File: config.mk
export PLATFORM = ihp-sg13g2
export DESIGN_NAME = mult_share_arbiter
export DESIGN_NICKNAME = d
export VERILOG_FILES = /design/src/rtl/mult_share_arbiter.sv
export SDC_FILE = /design/constraint.sdc
export NUM_CORES = 1
export LEC_CHECK = 0
export ABC_AREA = 1
export BUFFER_PORTS_ARGS = -buffer_cell sg13g2_buf_4
export CELL_PAD_IN_SITES_DETAIL_PLACEMENT = 1
export CELL_PAD_IN_SITES_GLOBAL_PLACEMENT = 2
export CORE_UTILIZATION = 34
export DETAILED_ROUTE_END_ITERATION = 10
export PLACE_DENSITY = 0.95
export SYNTH_ARGS = -nofsm -noshare
export SYNTH_HDL_FRONTEND = slang
export SYNTH_HIERARCHICAL = 1
export SYNTH_SLANG_ARGS = --single-unit
File: constraint.sdc
create_clock -name clk_ci -period 4.2 [get_ports clk_ci]
set_input_delay 1.05 -clock clk_ci [delete_from_list [all_inputs] [get_ports clk_ci]]
set_output_delay 1.05 -clock clk_ci [all_outputs]
set_load 0.02 [all_outputs]
File: src/rtl/mult_share_arbiter.sv
// Round-robin arbiter sharing one combinational multiplier among N_REQ requesters.
// The pipeline has two stages: an operand register (p1) and a result register (p2).

module mydesign_comb #(
  parameter int N_IN  = 2,
  parameter int N_OUT = 4
) (
  input  logic [N_IN-1:0]  a,
  input  logic [N_IN-1:0]  b,
  output logic [N_OUT-1:0] y
);
  assign y = N_OUT'(a) * N_OUT'(b);
endmodule

module mult_share_arbiter #(
  parameter int N_IN  = 2,
  parameter int N_OUT = 4,
  parameter int N_REQ = 4,
  localparam int ID_W = $clog2(N_REQ)
) (
  input  logic                  clk_ci,
  input  logic                  rst_ni,
  input  logic [N_REQ-1:0]      req_valid_i,
  output logic [N_REQ-1:0]      req_ready_o,
  input  logic [N_REQ*N_IN-1:0] req_a_i,
  input  logic [N_REQ*N_IN-1:0] req_b_i,
  output logic                  resp_valid_o,
  input  logic                  resp_ready_i,
  output logic [ID_W-1:0]       resp_id_o,
  output logic [N_OUT-1:0]      resp_result_o,
  output logic                  busy_o
);

  if (N_OUT != 2 * N_IN) begin : g_bad_width
    $error("mult_share_arbiter: N_OUT must equal 2*N_IN");
  end
  if (N_REQ < 2 || N_REQ > 16) begin : g_bad_nreq
    $error("mult_share_arbiter: N_REQ must be in 2..16");
  end

  function automatic logic [ID_W-1:0] wrap_inc(input logic [ID_W-1:0] idx);
    if (int'(idx) == N_REQ - 1) wrap_inc = '0;
    else                        wrap_inc = idx + ID_W'(1);
  endfunction

  logic [ID_W-1:0]  ptr;
  logic             grant_vld;
  logic [ID_W-1:0]  grant_id;
  logic             adv_p1, adv_p2, xfer;

  logic             vld_p1;
  logic [N_IN-1:0]  a_p1, b_p1;
  logic [ID_W-1:0]  id_p1;

  logic             vld_p2;
  logic [N_OUT-1:0] result_p2;
  logic [ID_W-1:0]  id_p2;

  logic [N_OUT-1:0] mult_y;

  assign adv_p2 = !vld_p2 || resp_ready_i;
  assign adv_p1 = !vld_p1 || adv_p2;
  assign xfer   = rst_ni && adv_p1 && grant_vld;

  // Rotating priority search starting at ptr
  always_comb begin
    int unsigned j;
    j         = 0;
    grant_vld = 1'b0;
    grant_id  = '0;
    for (int i = 0; i < N_REQ; i++) begin
      j = int'(ptr) + i;
      if (j >= N_REQ) j = j - N_REQ;
      if (!grant_vld && req_valid_i[j]) begin
        grant_vld = 1'b1;
        grant_id  = ID_W'(j);
      end
    end
  end

  assign req_ready_o = xfer ? (N_REQ'(1) << grant_id) : '0;

  (* dont_touch = "true" *)
  mydesign_comb #(.N_IN(N_IN), .N_OUT(N_OUT)) u_mult (
    .a (a_p1),
    .b (b_p1),
    .y (mult_y)
  );

  always_ff @(posedge clk_ci) begin
    if (!rst_ni) begin
      ptr       <= '0;
      vld_p1    <= 1'b0;
      a_p1      <= '0;
      b_p1      <= '0;
      id_p1     <= '0;
      vld_p2    <= 1'b0;
      result_p2 <= '0;
      id_p2     <= '0;
    end else begin
      // Stage boundary: request -> operand register
      if (adv_p1) begin
        vld_p1 <= xfer;
        if (xfer) begin
          a_p1  <= req_a_i[int'(grant_id)*N_IN +: N_IN];
          b_p1  <= req_b_i[int'(grant_id)*N_IN +: N_IN];
          id_p1 <= grant_id;
          ptr   <= wrap_inc(grant_id);
        end
      end
      // Stage boundary: operand register -> result register
      if (adv_p2) begin
        vld_p2 <= vld_p1;
        if (vld_p1) begin
          result_p2 <= mult_y;
          id_p2     <= id_p1;
        end
      end
    end
  end

  assign resp_valid_o  = vld_p2;
  assign resp_id_o     = id_p2;
  assign resp_result_o = result_p2;
  assign busy_o        = vld_p1 | vld_p2;

endmodule

==> results.cfg, run 1 <==
[clocking]
ctsRootBufferMaster = sg13g2_buf_4
clock_latency_ns = 0.18
numClockSinks = 16
htreeDepth = 2
cts.path.max_buffers = 2
cts_repair_resize_count = 0
post-cts-setup-buffers = 0
clk_pin_slew_ns = 0.03
numCtsBuffers = 5
cts.hold.buffers_added = 0
tritoncts = built

[timing]
slew_viol_final = 0
timing.clock.skew_ns = 0.004907
timing.fmax_mhz = 306.5
fin_crit_ns = 3.263
worst_pin_slew_ns = 0.2761
drv_fanout = 0
report.final.setup_viol = 0
rsz0062_at_grt = false
final_hold_viol_count = 0
final_cycle_utilization_of_the_critical_path_pct = 77.68
fin_setup_tns_ns = 0
hold_ws_ns = 0.2873
worst_slew_margin_rel_pct = 88.99

[routing]
drt_pass1_iterations = 4
via_per_inst = 5.080
via_count = 1204
wirelength_um = 4494
drtAntennaViolNets = 0
drc = 0
dr_iter_0_viols = 29
drt-wirelength-per-cell_um = 18.96

[synthesis]
synth_warnings = 4
post_syn_area_per_cell_um2 = 12.18
mapped_cell_area_um2 = 2217
synth_largest_area_cell = sg13g2_dfrbpq_1
yosys_register_bits = 16
yosys-top-cells-area = sg13g2_dfrbpq_1, sg13g2_nand2_1, sg13g2_a21oi_1
synth.top_cell.area_share_pct = 35.35
synth_sequential_area_ratio_pct = 35.35
synth.lib_cells_used.distinct = 24
synthCells = 182

[global_route]
grt_overflow_total = 0
grt_start_max_net_pins = 9
grt_util_metal2_pct = 10.43
first_global_vias = 1346
initial_antenna_violation_count = 0
grt_util_all_layers_pct = 4.842
use_metal3_pct = 9.055
metal4_usage_pct = 0
grt_pass1_wl_um = 7488
global_route.peak_usage_layer = Metal2

[die]
placeableCoreArea_um2 = 6060
fp.dieArea_um2 = 13400
floorplan.die.height_um = 115.8
io_pins = 35
floorplan.initialDensity_pct = 36.59
n_tap_cell = 0
floorplan.die.width_um = 115.8
rows = 20

[cells_and_area]
insertedDiodeCount = 0
layout.core_utilization_pct = 47.16
num-nets-final = 262
drive_gt1_share_pct = 27.85
layout.cells.most_common_list = sg13g2_nand2_1, sg13g2_buf_4, sg13g2_inv_1
synthToLayoutAreaGrowth_pct = 28.89
final_common_cell = sg13g2_nand2_1

[critical_path]
cp_max_fo = 8
critical_path_required_ns = 3.15
critical_path.n_buffers_inverters = 5
worst_setup_path_end_kind = primary output
arrival_ns = 2.21
worst_path_max_delay_cell = sg13g2_buf_1
crit_type = in2out
start_kind = primary input
critPathTopFamily = simple AND/OR/NAND/NOR gates
cp_slowest_stage_delay_ns = 0.18
worstPathCellList = buf_4 -> inv_1 -> nand2_1 -> nand2_1 -> nor2_2 -> nor2_2 -> nand3_1 -> nand3_1 -> buf_1 -> nor2_2 -> nand2_1 -> inv_1 -> buf_4

[hold_path]
min_path_type = reg2reg

[flow_run]
drv.max_cap_violation_count = 0

[placement]
place.detailed.hpwl_um = 3839
port_buffers = 34
globalplace.congestion = 0.5250

[power_and_ir_drop]
cellPowerDensity_nw_per_um2 = 287.8
worst_ir_drop_on_vdd_mv = 3.002
pnr_total_power_mw = 0.8225
leakagePower_nw = 190.6

[status]
status = finished, final reports clean
-- cell usage after synthesis --
library cell,count
sg13g2_a21oi_1,16
sg13g2_a21oi_2,2
sg13g2_buf_1,2
sg13g2_buf_2,1
sg13g2_buf_4,1
sg13g2_buf_8,2
sg13g2_dfrbpq_1,16
sg13g2_inv_1,23
sg13g2_inv_2,1
sg13g2_inv_4,1
sg13g2_nand2_1,46
sg13g2_nand2_2,9
sg13g2_nand2b_1,2
sg13g2_nand3_1,16
sg13g2_nand4_1,1
sg13g2_nor2_1,16
sg13g2_nor2_2,7
sg13g2_nor2b_2,4
sg13g2_nor3_1,2
sg13g2_nor3_2,3
sg13g2_o21ai_1,7
sg13g2_tiehi,1
sg13g2_xnor2_1,1
sg13g2_xor2_1,2
-- flip-flops by register name (all words and copies together), names as in the netlist --
name and cells:
vld_p1 1, resp_valid_o 1, b_p1 2, a_p1 2, resp_result_o 4, ptr 2, resp_id_o 2, id_p1 2
-- kinds of logic after synthesis --
| logic type | count (synthesis) | synth area share [%] |
|---|---|---|
| flops | 16 | 35.35 |
| xor+xnor | 3 | 1.964 |
| simple gates | 106 | 41.33 |
| buf+inv | 31 | 10.31 |
| compound gates | 25 | 10.72 |
| other cells | 1 | 0.3273 |
-- routing by layer --
layer   up-vias  routed length [µm]  part of all wire, %
Metal3        4                2392                   53
Metal1      676                   -                    -
Metal5        -                   0                    0
Metal2      524                2086                   46
Metal4        0                  16                 0.36
-- metrics by stage --
stage          setup WS (ns)  std cells  instance area, µm²
2_1_floorplan          1.333        197                2326
3_3_place_gp          0.8950        232                2785
3_5_place_dp          0.9543        232                2785
4_1_cts               0.9472        237                2858
6_report              0.9372        237                2858
5_1_grt               0.7968        237                2858
-- area by class of cell --
type,count,area [µm²]
clock buffer,5,72.58
fill,469,3202
inverter,25,143.3
multi-input combinational,134,1198
sequential,16,783.8
tie,16,116.1
timing repair buffer,41,544.3
-- worst min-delay path: cells and delay by family, from the launching register on --
| family | cells | cell delay, ns |
|---|---|---|
| compound gates | 1 | 0.05 |
| flops | 1 | 0.18 |
| buf+inv | 1 | 0.03 |
-- where the power goes --
part	total, mW	internal [mW]	switching, mW
Clock	0.0772	0.0435	0.0335
Sequential	0.283	0.260	0.0229
Combinational	0.463	0.172	0.290
Total	0.822	0.476	0.346
-- worst paths after layout --
path / start / endpoint / slack, ns / depth (start not counted)
min reg2reg: resp_id_o[1]$_SDFFE_PN0P_ / resp_id_o[1]$_SDFFE_PN0P_ / 0.29 / 2
max reg2reg: ptr[0]$_SDFFE_PN0P_ / a_p1[1]$_SDFFE_PN0P_ / 2.57 / 12
min: resp_id_o[1]$_SDFFE_PN0P_ / resp_id_o[1]$_SDFFE_PN0P_ / 0.29 / 2
max: req_valid_i[3] / req_ready_o[1] / 0.94 / 13
Note: power is estimated with default switching activity, not from simulation.
==> run 2: changes to the inputs <==
CORE_UTILIZATION = 32   (was 34)
PLACE_DENSITY = 0.92   (was 0.95)
clock period = 3.2 ns   (was 4.2 ns; I/O delays follow)
==> results.cfg, run 2 (same netlist as run 1, synthesis figures left out) <==
[routing]
drc = 0
via_per_inst = 5.084
drt_pass1_iterations = 3
wirelength_um = 4569
via_count = 1205
drt-wirelength-per-cell_um = 19.28
dr_iter_0_viols = 36
drtAntennaViolNets = 0

[cells_and_area]
largest_reg_flops = 4
layout.cell_area.non_filler_um2 = 2858
num-nets-final = 262
multi_input_comb_area_um2 = 1198
insertedDiodeCount = 0
layout.core_utilization_pct = 43.60
regArea_um2 = 783.8
fin_cells = 237
nFillCells = 512
layout.cells.most_common_list = sg13g2_nand2_1, sg13g2_buf_4, sg13g2_inv_1
synthToLayoutAreaGrowth_pct = 28.89
drive_gt1_share_pct = 27.85
final_common_cell = sg13g2_nand2_1

[timing]
slew_viol_final = 0
final_cycle_utilization_of_the_critical_path_pct = 84.39
timing.clock.skew_ns = 0.004659
timing.fmax_mhz = 370.3
worst_pin_slew_ns = 0.2168
rsz0062_at_grt = false
fin_setup_tns_ns = 0
setup_slack_ns = 0.4994
report.final.setup_viol = 0
fin_crit_ns = 2.701
worst_slew_margin_rel_pct = 91.35
final_hold_viol_count = 0
drv_fanout = 0
hold_ws_ns = 0.2901

[die]
n_tap_cell = 0
fp.dieArea_um2 = 13980
floorplan.die.height_um = 118.2
io_pins = 35
floorplan.initialDensity_pct = 33.83
placeableCoreArea_um2 = 6554
floorplan.die.width_um = 118.2
rows = 21

[global_route]
initial_antenna_violation_count = 0
grt_util_all_layers_pct = 4.944
grt_start_max_net_pins = 9
first_global_vias = 1350
grt_overflow_total = 0
grt_pass1_wl_um = 7725

[power_and_ir_drop]
cellPowerDensity_nw_per_um2 = 376.3
worst_ir_drop_on_vdd_mv = 6.764
pnr_total_power_mw = 1.075
leakagePower_nw = 220.7

[placement]
globalplace.congestion = 0.5112
placed_area_um2 = 2785
place.detailed.hpwl_um = 3799
port_buffers = 34
setup_slack_at_placement_ns = 0.4935
placed_cells_incl_taps = 232

[hold_path]
min_path_type = reg2reg
hold_path.startpoint = resp_result_o[1]$_SDFFE_PN0P_
hold_path_depth = 2

[critical_path]
arrival_ns = 1.90
start_kind = primary input
cp_max_fo = 7
rrSetupSlack_ns = 1.48
worst_setup_path_end_kind = primary output
worst_setup_path_startpoint = req_valid_i[1]
crit-reg2reg-launch = ptr[0]$_SDFFE_PN0P_
worst_r2r_path_depth = 12
critical_path_required_ns = 2.40
crit_type = in2out

[clocking]
tritoncts = built
clk_pin_slew_ns = 0.03
clock_latency_ns = 0.19
ctsRootBufferMaster = sg13g2_buf_4
numCtsBuffers = 5
cts.hold.buffers_added = 0
cts.path.max_buffers = 2
post-cts-setup-buffers = 0
cts_repair_resize_count = 0
htreeDepth = 2
numClockSinks = 16

[flow_run]
drv.max_cap_violation_count = 0

[status]
status = finished, final reports clean
## run 2: final cells by class
type,instances,share of cell area [%]
multi-input combinational,134,41.90
sequential,16,27.43
timing repair buffer,41,19.05
inverter,25,5.016
tie,16,4.063
clock buffer,5,2.540
## run 2: path summary, 6_finish.rpt
| path | endpoint |
|---|---|
| setup / recovery | req_ready_o[1] |
| hold / removal | resp_result_o[1]$_SDFFE_PN0P_ |
| setup reg to reg | b_p1[1]$_SDFFE_PN0P_ |
| hold reg to reg | resp_result_o[1]$_SDFFE_PN0P_ |
## run 2: routing by layer
metal   global-route usage [%]  share of wire (%)  up-vias  wire length, µm
Metal5                       0                  0        -                0
Metal2                   11.46                 49      527             2225
Metal1                       -                  -      676                -
Metal4                       0               0.13        0                6
Metal3                   8.630                 51        2             2338
## run 2: worst max-delay path, cell delays in order
cell and delay, ns:
sg13g2_buf_4 0.07, sg13g2_inv_1 0.04, sg13g2_nand2_2 0.03, sg13g2_nand2_2 0.07
sg13g2_nor2_2 0.07, sg13g2_inv_1 0.05, sg13g2_a21oi_2 0.07, sg13g2_nand3_1 0.15
sg13g2_buf_1 0.17, sg13g2_nor2_2 0.13, sg13g2_nand2_1 0.09, sg13g2_inv_1 0.05
sg13g2_buf_4 0.10
## run 2: power breakdown
part	switching, mW	internal, mW
clock	0.0458	0.0572
sequential	0.0352	0.341
combinational	0.371	0.225
total	0.452	0.623
==> run 3: changes to the inputs <==
ABC_AREA = 0   (was 1)
PLACE_DENSITY = 0.89   (was 0.92)
clock period = 2.6 ns   (was 3.2 ns; I/O delays follow)
==> results.cfg, run 3 <==
[clocking]
htreeDepth = 2
cts.hold.buffers_added = 0
ctsRootBufferMaster = sg13g2_buf_4
numCtsBuffers = 5
post-cts-setup-buffers = 0
cts_repair_resize_count = 0
clock_latency_ns = 0.18
clk_pin_slew_ns = 0.04
cts.path.max_buffers = 2
numClockSinks = 16
tritoncts = built

[routing]
drtAntennaViolNets = 0
via_per_inst = 5.176
drt-wirelength-per-cell_um = 23.38
dr_iter_0_viols = 47
via_count = 766
drt_pass1_iterations = 4
drc = 0
wirelength_um = 3460

[timing]
fin_crit_ns = 2.065
worst_slew_margin_rel_pct = 88.56
worst_pin_slew_ns = 0.2870
timing.fmax_mhz = 484.2
fin_setup_tns_ns = 0
hold_ws_ns = 0.2956
slew_viol_final = 0
final_hold_viol_count = 0
final_cycle_utilization_of_the_critical_path_pct = 79.44
drv_fanout = 0
rsz0062_at_grt = false
report.final.setup_viol = 0
setup_slack_ns = 0.5345
timing.clock.skew_ns = 0.002984

[cells_and_area]
layout.cells.most_common_list = sg13g2_buf_4, sg13g2_dfrbpq_1, sg13g2_tiehi, sg13g2_nand2_1
nFillCells = 343
insertedDiodeCount = 0
synthToLayoutAreaGrowth_pct = 39.14
layout.core_utilization_pct = 47.93
drive_gt1_share_pct = 27.03
final_common_cell = sg13g2_buf_4
num-nets-final = 173
largest_reg_flops = 4
layout.cell_area.non_filler_um2 = 2348

[critical_path]
setup.worst_path.end = req_ready_o[1]
regToRegEndpoint = b_p1[1]$_SDFFE_PN0P_
crit_type = in2out
arrival_ns = 1.42
cp_max_fo = 7
cell_repeated_most_along_the_worst_path = sg13g2_buf_4
worst_setup_path_end_kind = primary output
worst_setup_path_startpoint = req_valid_i[0]
worst_r2r_path_depth = 6
cp_slowest_stage_delay_ns = 0.23
rrSetupSlack_ns = 1.35
worst_path_max_delay_cell = sg13g2_buf_1
worstPathCellList = buf_4 -> a21oi_1 -> o21ai_1 -> a22oi_1 -> buf_1 -> nor2_1 -> buf_4
crit-reg2reg-launch = ptr[1]$_SDFFE_PN0P_
start_kind = primary input
critical_path_required_ns = 1.95

[die]
placeableCoreArea_um2 = 4899
floorplan.initialDensity_pct = 34.44
io_pins = 35
rows = 18
floorplan.die.height_um = 107.6
n_tap_cell = 0
fp.dieArea_um2 = 11580
floorplan.die.width_um = 107.6

[placement]
place.detailed.hpwl_um = 2946
port_buffers = 34
placed_area_um2 = 2275
setup_slack_at_placement_ns = 0.5320
globalplace.congestion = 0.6256

[synthesis]
ys.flop_type = sg13g2_dfrbpq_1
synth_sequential_area_ratio_pct = 46.45
yosys_register_bits = 16
post_syn_area_per_cell_um2 = 17.95
synth.lib_cells_used.distinct = 22
synthCells = 94
mapped_cell_area_um2 = 1687
yosys-top-cells-count = sg13g2_dfrbpq_1, sg13g2_nand2_1, sg13g2_and2_1, sg13g2_mux2_1
synth_warnings = 4
yosys-top-cells-area = sg13g2_dfrbpq_1, sg13g2_mux4_1, sg13g2_mux2_1
synth.top_cell.area_share_pct = 46.45
synth_largest_area_cell = sg13g2_dfrbpq_1
synthMostInstantiatedCell = sg13g2_dfrbpq_1

[hold_path]
min_path_type = reg2reg

[power_and_ir_drop]
cellPowerDensity_nw_per_um2 = 259.2
leakagePower_nw = 159.9
worst_ir_drop_on_vdd_mv = 1.479

[global_route]
first_global_vias = 879
grt_overflow_total = 0
grt_start_max_net_pins = 9
grt_util_all_layers_pct = 4.797
grt_pass1_wl_um = 5752
initial_antenna_violation_count = 0

[status]
status = finished, final reports clean

[flow_run]
drv.max_cap_violation_count = 0
-- run 3: cell types whose count changed in the layout (fill, tap and decap cells not counted), sizes merged, moves of 3 or more --
cell,previous run,this run
a21o,0,5
a21oi,18,6
and2,0,8
and3,0,6
inv,25,6
mux2,0,7
mux4,0,4
nand2,55,9
nand3,16,2
nor2,23,6
nor2b,4,1
nor3,5,0
o21ai,7,4
-- run 3: cell type report --
cell class | instances | area [µm²] | share of cell area, %
clock buffers | 5 | 72.58 | 3.091
inverters | 6 | 32.66 | 1.391
multi-input cells | 66 | 812.9 | 34.62
tie cells | 16 | 116.1 | 4.946
flip-flops and latches | 16 | 783.8 | 33.38
repair buffers | 39 | 529.8 | 22.57
-- run 3: cells by family (layout without fill, tap and decap cells) --
group | after synthesis | after routing | synth area share [%]
AO/OA/AOI/OAI | 17 | 17 | 10.43
XOR/XNOR | 2 | 2 | 1.721
buffers and inverters | 11 | 50 | 4.946
flip-flops | 16 | 16 | 46.45
multiplexers | 11 | 11 | 16.56
other | 1 | 16 | 0.4301
AND/OR/NAND/NOR | 36 | 36 | 19.46
-- run 3: through the flow --
step	power (mW)	std cells
floorplan	0.4456	109
global placement	0.4855	143
detailed placement	0.4886	143
CTS	0.6161	148
global route	0.6403	148
finish	0.6086	148
-- run 3: power breakdown --
| group | internal [mW] | switching [mW] | total, mW |
|---|---|---|---|
| Sequential | 0.359 | 0.00956 | 0.368 |
| Clock | 0.0703 | 0.0544 | 0.125 |
| Combinational | 0.0677 | 0.0477 | 0.115 |
-- run 3: worst min path at each step --
stage                          startpoint               endpoint  cells past startpoint
finish                ptr[0]$_SDFFE_PN0P_    ptr[0]$_SDFFE_PN0P_                      2
global route          ptr[0]$_SDFFE_PN0P_    ptr[0]$_SDFFE_PN0P_                      2
CTS                 id_p1[0]$_SDFFE_PN0P_  id_p1[0]$_SDFFE_PN0P_                      2
detailed placement  id_p1[0]$_SDFFE_PN0P_  id_p1[0]$_SDFFE_PN0P_                      2
global placement      ptr[0]$_SDFFE_PN0P_    ptr[0]$_SDFFE_PN0P_                      2
floorplan             ptr[0]$_SDFFE_PN0P_    ptr[0]$_SDFFE_PN0P_                      2
-- run 3: worst max-delay path, delay by kind of cell --
kind | cells | cell delay (ns)
compound gates | 3 | 0.29
buf+inv | 3 | 0.40
simple gates | 1 | 0.08
-- run 3: per-layer routing --
layer	wire [µm]	vias up	track usage, %
Metal1	-	431	-
Metal2	1751	323	11.54
Metal3	1681	12	8.047
Metal4	27	0	0
Metal5	0	-	0
